File: config.mk
export PLATFORM = asap7
export DESIGN_NAME = uart_tx_arbiter
export DESIGN_NICKNAME = d
export VERILOG_FILES = /design/src/rtl/uart_pkg.sv /design/src/rtl/uart_tx.sv /design/src/rtl/uart_tx_arbiter.sv
export SDC_FILE = /design/constraint.sdc
export NUM_CORES = 1
export LEC_CHECK = 0
export BUFFER_PORTS_ARGS = -buffer_cell BUFx2_ASAP7_75t_R
export CAP_MARGIN = 10
export CELL_PAD_IN_SITES_DETAIL_PLACEMENT = 1
export CELL_PAD_IN_SITES_GLOBAL_PLACEMENT = 1
export CORE_UTILIZATION = 49
export CORNER = BC
export CTS_CLUSTER_SIZE = 16
export DETAILED_ROUTE_END_ITERATION = 10
export GPL_ROUTABILITY_DRIVEN = 0
export PLACE_DENSITY = 0.95
export SKIP_CTS_REPAIR_TIMING = 1
export SLEW_MARGIN = 20
export SYNTH_ARGS = -nofsm -noshare
export SYNTH_HDL_FRONTEND = slang
export SYNTH_SLANG_ARGS = --single-unit
File: constraint.sdc
# times in ps, capacitances in fF
create_clock -name clock -period 339 [get_ports clock]
set_input_delay 50.85 -clock clock [delete_from_list [all_inputs] [get_ports clock]]
set_output_delay 50.85 -clock clock [all_outputs]
set_load 1 [all_outputs]
File: src/rtl/uart_pkg.sv
// Shared definitions for the arbitrated UART transmitter.
package uart_pkg;

    // Arbiter frame-control states.
    typedef enum logic [1:0] {
        ST_IDLE  = 2'd0,
        ST_SEND  = 2'd1,
        ST_DRAIN = 2'd2
    } arb_state_e;

    // Start bit + 8 data bits + stop bit.
    localparam int unsigned FRAME_BITS = 10;

    // Clock cycles spent on each serial bit.
    function automatic int unsigned bit_cycles(input int unsigned clock_hz, input int unsigned baud);
        return clock_hz / baud + 1;
    endfunction

endpackage

File: src/rtl/uart_tx.sv
// 8N1 serializer: streams a frame while txen is held, restarting from the
// start bit whenever txen has been low. cts is high while a frame is in
// flight and drops during the final stop-bit cycle, so the controller can
// release txen exactly at the end of the stop bit.
module uart_tx
    import uart_pkg::*;
#(
    parameter int unsigned Clock = 50000000,
    parameter int unsigned Baud  = 9600
) (
    input  logic       clock,
    input  logic       reset,
    input  logic       txen,
    input  logic [7:0] data,
    output logic       txd,
    output logic       cts
);

    localparam int unsigned BIT_CYC = bit_cycles(Clock, Baud);
    localparam int unsigned CNT_W   = $clog2(BIT_CYC);
    localparam int unsigned IDX_W   = $clog2(FRAME_BITS);

    logic [CNT_W-1:0] cnt_q, cnt_d;
    logic [IDX_W-1:0] idx_q, idx_d;
    logic             bit_end_c;
    logic             last_c;
    logic [FRAME_BITS-1:0] frame_c;

    assign bit_end_c = (cnt_q == CNT_W'(BIT_CYC - 1));
    assign last_c    = bit_end_c && (idx_q == IDX_W'(FRAME_BITS - 1));
    assign frame_c   = {1'b1, data, 1'b0};

    // Line level and frame-in-flight indication.
    assign txd = txen ? frame_c[idx_q] : 1'b1;
    assign cts = txen & ~last_c;

    // Bit-period and bit-index counters; cleared whenever txen is low.
    always_comb begin
        cnt_d = cnt_q;
        idx_d = idx_q;
        if (!txen) begin
            cnt_d = '0;
            idx_d = '0;
        end else if (bit_end_c) begin
            cnt_d = '0;
            idx_d = last_c ? '0 : idx_q + IDX_W'(1);
        end else begin
            cnt_d = cnt_q + CNT_W'(1);
        end
    end

    // Counter state registers.
    always_ff @(posedge clock or negedge reset) begin
        if (!reset) begin
            cnt_q <= '0;
            idx_q <= '0;
        end else begin
            cnt_q <= cnt_d;
            idx_q <= idx_d;
        end
    end

endmodule

File: src/rtl/uart_tx_arbiter.sv
// Round-robin arbiter feeding N byte requesters into one UART serializer.
module uart_tx_arbiter
    import uart_pkg::*;
#(
    parameter int unsigned Clock = 50000000,
    parameter int unsigned Baud  = 9600,
    parameter int unsigned N     = 4
) (
    input  logic                 clock,
    input  logic                 reset,
    input  logic [N-1:0]         req_valid,
    input  logic [8*N-1:0]       req_data,
    output logic [N-1:0]         req_ready,
    output logic                 txd,
    output logic                 busy,
    output logic [$clog2(N)-1:0] grant_id,
    output logic [15:0]          frames_sent
);

    localparam int unsigned GNT_W = $clog2(N);

    arb_state_e       state_q, state_d;
    logic [GNT_W-1:0] ptr_q, ptr_d;
    logic [GNT_W-1:0] grant_q, grant_d;
    logic [7:0]       hold_q, hold_d;
    logic [15:0]      frames_sent_q, frames_sent_d;
    logic             busy_q, busy_d;
    logic             cts_prev_q;
    logic [1:0]       sync_q;

    logic [7:0]       req_bytes [N];
    logic [GNT_W-1:0] cand_c;
    logic [GNT_W-1:0] pick_idx_c;
    logic             pick_found_c;
    logic             accept_c;
    logic             txen_c;
    logic             ser_txd;
    logic             ser_cts;

    // Single serializer shared by all requesters.
    uart_tx #(
        .Clock (Clock),
        .Baud  (Baud)
    ) u_ser (
        .clock (clock),
        .reset (reset),
        .txen  (txen_c),
        .data  (hold_q),
        .txd   (ser_txd),
        .cts   (ser_cts)
    );

    // Split the flat request bus into per-requester bytes.
    always_comb begin
        for (int unsigned i = 0; i < N; i++) begin
            req_bytes[i] = req_data[8*i +: 8];
        end
    end

    // First valid requester at or after ptr, searching cyclically.
    always_comb begin
        cand_c       = '0;
        pick_idx_c   = '0;
        pick_found_c = 1'b0;
        for (int unsigned k = 0; k < N; k++) begin
            cand_c = GNT_W'((32'(ptr_q) + k) % N);
            if (!pick_found_c && req_valid[cand_c]) begin
                pick_found_c = 1'b1;
                pick_idx_c   = cand_c;
            end
        end
    end

    // Acceptance only once reset release has crossed the synchronizer.
    assign accept_c = (state_q == ST_IDLE) && sync_q[1] && pick_found_c;

    // Next-state, handshake and datapath updates.
    always_comb begin
        state_d       = state_q;
        ptr_d         = ptr_q;
        grant_d       = grant_q;
        hold_d        = hold_q;
        frames_sent_d = frames_sent_q;
        req_ready     = '0;
        txen_c        = 1'b0;
        unique case (state_q)
            ST_IDLE: begin
                if (accept_c) begin
                    req_ready[pick_idx_c] = 1'b1;
                    hold_d  = req_bytes[pick_idx_c];
                    grant_d = pick_idx_c;
                    ptr_d   = (pick_idx_c == GNT_W'(N - 1)) ? '0 : pick_idx_c + GNT_W'(1);
                    state_d = ST_SEND;
                end
            end
            ST_SEND: begin
                txen_c = 1'b1;
                if (cts_prev_q && !ser_cts) begin
                    state_d = ST_DRAIN;
                end
            end
            ST_DRAIN: begin
                frames_sent_d = frames_sent_q + 16'd1;
                state_d       = ST_IDLE;
            end
            default: begin
                state_d = ST_IDLE;
            end
        endcase
        busy_d = (state_d != ST_IDLE);
    end

    // State and datapath registers.
    always_ff @(posedge clock or negedge reset) begin
        if (!reset) begin
            state_q       <= ST_IDLE;
            ptr_q         <= '0;
            grant_q       <= '0;
            hold_q        <= '0;
            frames_sent_q <= '0;
            busy_q        <= 1'b0;
            cts_prev_q    <= 1'b0;
        end else begin
            state_q       <= state_d;
            ptr_q         <= ptr_d;
            grant_q       <= grant_d;
            hold_q        <= hold_d;
            frames_sent_q <= frames_sent_d;
            busy_q        <= busy_d;
            cts_prev_q    <= ser_cts;
        end
    end

    // Two-stage reset-release synchronizer gating acceptance.
    always_ff @(posedge clock or negedge reset) begin
        if (!reset) begin
            sync_q <= 2'b00;
        end else begin
            sync_q <= {sync_q[0], 1'b1};
        end
    end

    // Line forced idle outside SEND so reset or drain never glitches a frame.
    assign txd         = (state_q == ST_SEND) ? ser_txd : 1'b1;
    assign busy        = busy_q;
    assign grant_id    = grant_q;
    assign frames_sent = frames_sent_q;

endmodule

==> results of run 1 <==
==> cells by family after synthesis <==
kind of cell	share of synthesized area (%)
buffers and inverters	6.58
and+or+nand+nor	25.6
DFF	41.8
other	0.0945
AOI/OAI and AO/OA	19.4
xor gates and xnor gates	6.62
==> layout make-up <==
type / count / area, sq um / area share (%)
Multi-Input combinational cell: 215 / 23.9 / 43.4
Timing Repair Buffer: 67 / 5.03 / 9.15
Clock buffer: 5 / 0.365 / 0.663
Inverter: 42 / 1.84 / 3.34
Clock inverter: 3 / 0.233 / 0.424
Tie cell: 52 / 2.27 / 4.14
Tap cell: 70 / 2.04 / 3.71
Sequential cell: 51 / 19.3 / 35.2
==> metal layers <==
metal | vias up | wire length [microns]
M7 | - | 0
M6 | 0 | 0
M5 | 0 | 30
M4 | 31 | 82
M3 | 195 | 513
M2 | 1931 | 327
M1 | 1300 | -
==> worst register-to-register path: cells and delay by family (launching register included) <==
family / cells / stage delay, ps
xor gates and xnor gates: 1 / 12
and+or+nand+nor: 4 / 146
DFF: 1 / 65
==> cell usage in the layout (no fill, tap or decap), drive strengths merged, types with 4 or more instances in the layout <==
cell type  instances
AND3              22
OR5                6
INV               45
XNOR2             17
AOI21              5
NAND2             14
TIEHI             52
OA21               7
NOR2              11
OA31              10
OR3               15
AND4              12
OAI21              7
AND2              27
AO22               4
AO221              6
OR4                8
OA211             14
AO21              11
AO32               4
BUF               72
OR2               10
DFFASRHQN         51
==> stage by stage <==
step                cells  cell area (sq um)  worst slack, ps  power [uW]
finish                505               55.0             28.6         783
detailed placement    492               53.9             62.8         666
global route          505               55.0             18.2         813
CTS                   500               54.5             9.00         765
floorplan             375               48.5              115         607
global placement      492               53.9             65.9         657
==> sequential cells by signal (all words and copies together) (netlist names) <==
| signal | count |
|---|---|
| sync_q | 2 |
| frames_sent | 16 |
| busy | 1 |
| ptr_q | 2 |
| u_ser.idx_q | 4 |
| u_ser.cnt_q | 13 |
| grant_id | 2 |
| state_q | 2 |
| cts_prev_q | 1 |
| hold_q | 8 |
==> worst paths after layout <==
| path | start | end | slack (ps) | depth (start not counted) |
|---|---|---|---|---|
| max reg2reg | u_ser.cnt_q[1] | u_ser.cnt_q[12] | 108 | 5 |
| max | ptr_q[1] | req_ready[1] | 29 | 7 |
| min | req_data[25] | hold_q[1] | 20 | 2 |
| min reg2reg | sync_q[0] | sync_q[1] | 32 | 1 |
| max in group asynchronous | reset | u_ser.idx_q[1] | 264 | 1 |
| min in group asynchronous | reset | grant_id[0] | 25 | 1 |
==> report_power, final <==
group	total [uW]	internal, uW	switching (uW)
clock network	102	26.0	76.2
logic	392	196	196
registers	289	239	49.7
total	783	461	322
==> results.md, run 1 <==
- Status: complete, no violations
- Syn_area_per_cell: 0.143 sq um
- GR peak layer: M3
- Final setup vio count: 0
- Endpoints failing hold: 0
- Delay-heaviest family, CP: compound AO/OA/AOI/OAI gates
- Post-synthesis register bit count: 51
- Area grow syn2layout: 18.8%
- Mapped cell area: 46.3 sq um
- Synth cell types: 34
- Total grt overflow: 0
- Final Slew Violations: 0
- Fmax achieved: 3220 MHz
- Via count: 3457
- Core area: 91.3 sq um
- CTS tree: done
- Initial Util: 50.7%
- Top cell by count, worst path: AND2x2
- Post-synthesis sequential area ratio: 41.8%
- # DRC: 0
- Post-synth ARST share: 100%
- Critical Path Sink Type: primary output
- Worst hold path class: primary input to flop
- Clock Skew: 4.78 ps
- H-tree Lvls: 2
- Worst-path cell chain: BUFx3 -> BUFx6f -> AND2x2 -> AO21x1 -> AOI221x1 -> AND2x2 -> BUFx2
- Relative slew slack: 41.1%
- Routed len/inst: 1.89 microns
- Ys Warns: 1
- Total GRT Usage: 8.49%
- Worst-Skew Late Latency: 43 ps
- FILL cells: 683
- CTS Buf Count: 5
- Diodes inserted: 0
- Final Critical Period: 310 ps
- Tcrit/Tclk final: 91.6%
- Leak: 0.0270 uW
- Total wire length: 953 microns
- Vias in the first global route: 3410
- Clock Path Buffers: 2
- Area of the die: 137 sq um
- WS Path Type: flop to primary output
- Largest net degree at the start of global routing: 52
- First-pass DRT Iterations: 4
- # port buffers: 61
- Setup TNS Final: 0 ps
- RSZ-0062 raised after global routing: no
- Cell taking the most area after synthesis: DFFASRHQNx1
- Detailed placement HPWL: 731 microns
- Fin util: 60.2%
- Synthesized netlist cell count: 324
- DRT iter0 DRCs: 73
- Crit-path max FO: 12
- Post-synth top area share: 41.8%
- Row count: 35
- Critical path buffer and inverter count: 3
- IO Pins: 62
- Max stage delay on crit path: 49 ps
- Peak supply drop: 0.00331 V
- Most common cell in the netlist: DFFASRHQNx1
- Via/cell ratio: 6.85
- Worst endpoint data arrival time: 260 ps
- Tightest Pin Transition: 188 ps
- CTS Sinks: 51
- Grt M2 use: 17.0%
- Die X-Extent: 11.7 microns
- CP startpoint kind: flop
- Max_cap viols: 0
- Die Ht: 11.7 microns
- M4 usage: 2.94%
- DRT antenna net count: 0
- Worst EP required: 288 ps
- Main synth FF type: DFFASRHQNx1
- Clock root cell: BUFx2
- Synth top cells by count: DFFASRHQNx1 (51), INVx1 (42), AND2x2 (26), AND3x1 (22), XNOR2x2 (16)
- Area contributors post-synth: DFFASRHQNx1 (42%), XNOR2x2 (5.5%), AND2x2 (4.9%)
- Power Dens Cells: 14200 nW/um^2
- Worst hold margin: 20.2 ps
- Clk slew on worst S/H paths: 34 ps
- Nets@finish: 472
- M3 Usage GRT: 18.7%
- Share of layout cells above drive strength 1: 38.2%
- Worst path slowest cell: AOI221x1
- Global-route wire length before repair: 1.55 mm
No activity file was read; power rests on OpenSTA's default activity.
==> inputs of run 2 (changes only) <==
--- a/config.mk
+++ b/config.mk
@@ -5,10 +5,12 @@
 export SDC_FILE = /design/constraint.sdc
 export NUM_CORES = 1
 export LEC_CHECK = 0
+export ABC_AREA = 1
 export BUFFER_PORTS_ARGS = -buffer_cell BUFx2_ASAP7_75t_R
 export CAP_MARGIN = 10
 export CELL_PAD_IN_SITES_DETAIL_PLACEMENT = 1
 export CELL_PAD_IN_SITES_GLOBAL_PLACEMENT = 1
+export CORE_MARGIN = 2.5
 export CORE_UTILIZATION = 49
 export CORNER = BC
 export CTS_CLUSTER_SIZE = 16
==> results.md, run 2 <==
- M2 wire length: 386 microns (+18%)
- Worst endpoint data arrival time: 276 ps (+17 ps)
- Main synth FF type: DFFASRHQNx1
- Endpoints failing hold: 0 (unchanged)
- Top cell by count, worst path: NAND2x1
- Initial Util: 51.4% (+0.78 points)
- Ys Warns: 1 (unchanged)
- Cell Int Power: 212 uW (-54%)
- NetSw: 110 uW (-66%)
- CTS tree: done
- IO Pins: 62 (unchanged)
- Clk slew on worst S/H paths: 36 ps (about the same)
- Non-Filler Instances: 578 (+14%)
- Worst path slowest cell: DFFASRHQNx1
- Critical Path Sink Type: primary output
- Worst EP required: 288 ps (about the same)
- CP startpoint kind: flop
- Max_cap viols: 0 (unchanged)
- Detailed placement HPWL: 950 microns (+30%)
- Most common cell in the netlist: INVx1
- Post-synthesis sequential area ratio: 38.3% (-3.5 points)
- Status: complete, no violations
- Tcrit/Tclk final: 96.5% (+4.9 points)
- Die Ht: 15.2 microns (+29%)
- Worst-Skew Late Latency: 43 ps (about the same)
- Max stage delay on crit path: 50 ps (about the same)
- Delay-heaviest family, CP: simple AND/OR/NAND/NOR gates
- # DRC: 0 (unchanged)
- Post-placement cell count: 566 (+15%)
- Area grow syn2layout: 18.9%
- Power Dens Cells: 5350 nW/um^2 (-62%)
- Clock Path Buffers: 2 (unchanged)
- Core area: 98.2 sq um (+7.5%)
- Area of the die: 230 sq um (+67%)
- Area contributors post-synth: DFFASRHQNx1 (38%), AOI21x1 (7.4%), NAND2x1 (7.3%)
- Most frequent cells in the layout: BUFx2 (67), INVx1 (66), TIEHIx1 (52), DFFASRHQNx1 (51), NAND2x1 (42)
- DRT iter0 DRCs: 32 (-56%)
- Mapped cell area: 50.5 sq um (+9.1%)
- Max reg flops: 16 (unchanged)
- Total grt overflow: 0 (unchanged)
- Cell taking the most area after synthesis: DFFASRHQNx1
- DRT antenna net count: 0 (unchanged)
- Worst hold path class: primary input to flop
- Syn_area_per_cell: 0.131 sq um (-8.2%)
- WS Path Type: flop to primary output
- Diodes inserted: 0 (unchanged)
- Final setup vio count: 0 (unchanged)
- Worst hold margin: 28.2 ps (+8.05 ps)
- Clock root cell: BUFx2
- Logic pwr share: 17.8% (-32 points)
- Flop pwr share: 44.8% (+7.9 points)
- Post-synth ARST share: 100% (unchanged)
- Detail Route M4 WL: 144 microns (+76%)
- Setup TNS Final: 0 ps (unchanged)
- Clock Skew: 5.10 ps (+0.322 ps)
- Tightest Pin Transition: 180 ps (-8.16 ps)
- Synth top cells by count: INVx1 (66), DFFASRHQNx1 (51), NAND2x1 (42), NOR2x1 (36), AOI21x1 (32)
- First-pass DRT Iterations: 4 (unchanged)
- CTS Buf Count: 5 (unchanged)
- Pre-CTS WS: 46.3 ps (-16.4 ps)
- Post-synth top area share: 38.3% (-3.5 points)
- Fin area: 60.1 sq um (+9.3%)
- H-tree Lvls: 2 (unchanged)
- Global-route wire length before repair: 1.83 mm (+18%)
- Synthesized netlist cell count: 385 (+19%)
- Share of layout cells above drive strength 1: 28.1% (-10 points)
- Largest net degree at the start of global routing: 52 (unchanged)
- Critical path buffer and inverter count: 5 (+2)
- Switching Fraction: 34.1% (-7.0 points)
- Worst-path cell chain: BUFx3 -> BUFx3 -> XNOR2x2 -> NAND2x2 -> NAND2x1 -> NOR2x1 -> AOI21x1 -> NAND2x1 -> INVx1 -> NAND2x1 -> INVx1 -> BUFx2
- Synth cell types: 32 (-5.9%)
- Crit-path max FO: 4 (-8)
- Final Critical Period: 327 ps (+16.7 ps)
- RSZ-0062 raised after global routing: no
- Routed len/inst: 1.97 microns (+4.6%)
- Total wire length: 1.14 mm (+20%)
- Row count: 36 (+2.9%)
- # port buffers: 61 (unchanged)
- Post-synthesis register bit count: 51 (unchanged)
- FILL cells: 772 (+13%)
- Die X-Extent: 15.2 microns (+29%)
- Peak supply drop: 0.00213 V (-36%)
- Placed Instance Area: 58.9 sq um (+9.4%)
- Final Slew Violations: 0 (unchanged)
- M3 wire len: 584 microns (+14%)
- Vias in the first global route: 3633 (+6.5%)
- Commonest non-fill, non-tap cell in the layout: BUFx2
- Via count: 3590 (+3.8%)
- Leak: 0.0331 uW (+23%)
- Fmax achieved: 3060 MHz (-5.1%)
- Relative slew slack: 43.7% (+2.6 points)
- Final setup margin: 11.9 ps (-16.7 ps)
- Clock network fraction of total power: 37.4% (+24 points)
- Via/cell ratio: 6.21 (-9.3%)
- Total GRT Usage: 6.04% (-2.5 points)
- Nets@finish: 543 (+15%)
- CTS Sinks: 51 (unchanged)
## run 2: power by group through the flow
stage | sequential [uW] | clock (uW) | combinational, uW
3_5_place_dp | 149 | 0 | 55.8
5_1_grt | 144 | 127 | 60.2
6_report | 144 | 120 | 57.0
2_1_floorplan | 149 | 0 | 37.9
3_3_place_gp | 149 | 0 | 54.7
4_1_cts | 144 | 121 | 55.8
## run 2: cells by family after synthesis
group / synth area share [%]
compound gates: 18.7
other cells: 0.0866
simple gates: 30.3
buf+inv: 7.45
flops: 38.3
xor+xnor: 5.11
## run 2: routing by layer
metal	share of wire [%]	track usage (%)
M4	13	3.61
M7	0	0
M2	34	11.5
M3	51	13.0
M5	2.2	1.13
M6	0	0
## run 2: path summary, 6_finish.rpt
check / from / to / slack (ps) / cells past startpoint
hold reg to reg: sync_q[0] / sync_q[1] / 32 / 1
setup reg to reg: ptr_q[0] / hold_q[7] / 47 / 14
max in group asynchronous: reset / frames_sent[2] / 263 / 1
hold / removal: req_data[21] / hold_q[5] / 28 / 5
setup / recovery: ptr_q[0] / req_ready[1] / 12 / 12
min in group asynchronous: reset / u_ser.cnt_q[12] / 31 / 1
## run 2: layout make-up
type / count / area (sq um) / area share [%]
tie cells: 52 / 2.27 / 3.79
multi-input cells: 257 / 27.4 / 45.5
well taps: 72 / 2.10 / 3.50
clock inverters: 1 / 0.0875 / 0.146
clock buffers: 7 / 0.671 / 1.12
flip-flops and latches: 51 / 19.3 / 32.2
inverters: 68 / 3.00 / 5.00
repair buffers: 70 / 5.23 / 8.72
## run 2: worst reg2reg max path, stage by stage, from the launching register on
cell,delay (ps)
DFFASRHQNx1,50
BUFx3,17
BUFx3,12
XNOR2x2,32
NAND2x2,16
NAND2x1,14
AOI21x1,16
NAND2x2,10
NAND2x2,14
BUFx3,16
BUFx3,21
INVx2,22
NAND2x1,16
AOI21x1,10
AOI21x1,10
## run 2: metrics by stage
stage	utilization, %	total power [uW]
after global placement	60.1	203
after CTS	60.8	321
after global routing	61.2	331
final	61.2	321
after floorplan	-	186
after detailed placement	60.1	205
==> inputs of run 3 (changes only) <==
--- a/config.mk
+++ b/config.mk
@@ -16,6 +16,7 @@
 export CTS_CLUSTER_SIZE = 16
 export DETAILED_ROUTE_END_ITERATION = 10
 export GPL_ROUTABILITY_DRIVEN = 0
+export GPL_TIMING_DRIVEN = 0
 export PLACE_DENSITY = 0.95
 export SKIP_CTS_REPAIR_TIMING = 1
 export SLEW_MARGIN = 20
==> results.md, run 3 (synthesized netlist as in run 2, its figures left out) <==
- Status: complete, but fails checks
- Failing checks: setup timing
- Detail Route M4 WL: 179 microns (+24%)
- Worst EP required: 288 ps (about the same)
- Worst endpoint data arrival time: 301 ps (+25 ps)
- RR Startpoint: ptr_q[0]
- Power Dens Cells: 5120 nW/um^2 (-4.2%)
- Total grt overflow: 0 (unchanged)
- Final Slew Violations: 0 (unchanged)
- Row count: 36 (unchanged)
- DRT iter0 DRCs: 108 (+240%)
- # port buffers: 61 (unchanged)
- # DRC: 0 (unchanged)
- Total wire length: 1.50 mm (+31%)
- Initial Util: 51.4% (unchanged)
- Hold Path Stages: 5 (unchanged)
- Worst hold path class: primary input to flop
- IO Pins: 62 (unchanged)
- Detailed placement HPWL: 958 microns (+0.81%)
- Most frequent cells in the layout: BUFx2 (67), INVx1 (63), TIEHIx1 (52), DFFASRHQNx1 (51), BUFx3 (37)
- CTS tree: done
- Routed len/inst: 2.45 microns (+24%)
- Max_cap viols: 0 (unchanged)
- Clock Path Buffers: 2 (unchanged)
- Worst-Skew Late Latency: 46 ps (+2 ps)
- CTS Sinks: 51 (unchanged)
- Via count: 4023 (+12%)
- CTS Buf Count: 5 (unchanged)
- Crit-path max FO: 7 (+3)
- Final setup margin: -12.7 ps (-24.6 ps)
- Critical Path Sink Type: primary output
- Worst hold margin: 26.2 ps (-2.07 ps)
- Area grow syn2layout: 27.0%
- Nets@finish: 576 (+6.1%)
- Max reg flops: 16 (unchanged)
- Non-Filler Instances: 611 (+5.7%)
- Clock Skew: 5.95 ps (+0.848 ps)
- First-pass DRT Iterations: 4 (unchanged)
- M3 wire len: 821 microns (+41%)
- Core area: 98.2 sq um (unchanged)
- Share of layout cells above drive strength 1: 35.3% (+7.2 points)
- Via/cell ratio: 6.58 (+6.0%)
- Final setup vio count: 3 (+3)
- Leak: 0.0376 uW (+14%)
- Worst R2R Setup Slack: 51 ps (+4 ps)
- Largest net degree at the start of global routing: 52 (unchanged)
- M2 wire length: 464 microns (+20%)
- Clock root cell: BUFx2
- Relative slew slack: 47.2% (+3.5 points)
- Peak supply drop: 0.00193 V (-9.3%)
- Area of the die: 230 sq um (unchanged)
- Tcrit/Tclk final: 104% (+7.2 points)
- Die Ht: 15.2 microns (unchanged)
- Post-placement cell count: 569 (+0.53%)
- Endpoints failing hold: 0 (unchanged)
- WS Path Type: flop to primary output
- Final Critical Period: 352 ps (+24.6 ps)
- DRT antenna net count: 0 (unchanged)
- Total GRT Usage: 6.09% (+0.056 points)
- H-tree Lvls: 2 (unchanged)
- Commonest non-fill, non-tap cell in the layout: BUFx2
- Reg2Reg Depth: 14 (unchanged)
- Hold Startpoint: req_data[20]
- Fmax achieved: 2840 MHz (-7.0%)
- CP startpoint kind: flop
- Pre-CTS WS: 31.2 ps (-15.1 ps)
- FILL cells: 807 (+4.5%)
- Die X-Extent: 15.2 microns (unchanged)
- Vias in the first global route: 3685 (+1.4%)
- Diodes inserted: 0 (unchanged)
- Global-route wire length before repair: 1.83 mm (-0.38%)
- Clk slew on worst S/H paths: 39 ps (+3 ps)
- RSZ-0062 raised after global routing: yes
- RR Endpoint: hold_q[2]
- Endpoint, Worst Hold: hold_q[4]
- Tightest Pin Transition: 169 ps (-11.4 ps)
-- run 3: cell types whose count changed in the layout (fill, tap and decap cells not counted) --
cell          previous run  this run
NAND2x1                 42        32
INVx1                   66        63
NOR2x1                  36        34
INVx3                    0         2
BUFx6f                   0         4
CKINVDCx5p33             0         1
BUFx3                    9        37
BUFx12                   1         0
AND2x4                   8        10
INVx2                    2         4
NOR2x2                   2         4
AND2x2                  17        15
NAND2x2                  7        17
-- run 3: worst max-delay path: stages (launching register included) --
cell and delay [ps]:
DFFASRHQNx1 63, INVx3 20, NAND2x2 17, BUFx3 15
AOI21x1 12, NOR2x2 14, AND2x4 16, OAI21x1 15
NAND2x2 13, BUFx6f 16, NOR2x2 12, NAND2x2 15
INVx2 7, BUFx3 13
-- run 3: metrics by stage --
stage	util [%]	setup TNS (ps)	total power, uW	instance area (sq um)
global route	65.3	-62.1	337	64.1
CTS	61.2	-56.9	311	60.1
floorplan	-	0	186	52.7
finish	65.3	-27.8	328	64.1
detailed placement	60.4	0	205	59.3
global placement	60.4	0	204	59.3
-- run 3: area by class of cell --
cell class / count / area, sq um / share of cell area, %
multi-input cells: 257 / 28.2 / 43.9
flip-flops and latches: 51 / 19.3 / 30.2
repair buffers: 95 / 7.51 / 11.7
inverters: 68 / 3.06 / 4.77
tie cells: 52 / 2.27 / 3.55
well taps: 72 / 2.10 / 3.27
plain buffers: 8 / 0.831 / 1.30
clock inverters: 3 / 0.481 / 0.750
clock buffers: 5 / 0.365 / 0.568
-- run 3: worst max-delay path by stage --
stage	from	to	slack (ps)	depth (start not counted)
3_3_place_gp	ptr_q[0]	req_ready[1]	36	12
3_5_place_dp	ptr_q[0]	req_ready[1]	31	12
5_1_grt	ptr_q[0]	req_ready[1]	-23	13
2_1_floorplan	ptr_q[0]	req_ready[1]	62	11
4_1_cts	ptr_q[0]	req_ready[1]	-24	12
6_report	ptr_q[0]	req_ready[1]	-13	13
-- run 3: per-layer routing --
layer / GRT usage [%] / up-vias / share of wire, %
M1: - / 1473 / -
M2: 11.0 / 2253 / 31
M7: 0 / - / 0
M3: 13.5 / 268 / 55
M6: 0 / 0 / 0
M4: 3.47 / 29 / 12
M5: 1.48 / 0 / 2.3
-- run 3: where the power goes --
| group | switching, uW | internal [uW] |
|---|---|---|
| Clock | 84.7 | 27.8 |
| Sequential | 0.162 | 144 |
| Combinational | 41.6 | 30.3 |
| Total | 126 | 202 |
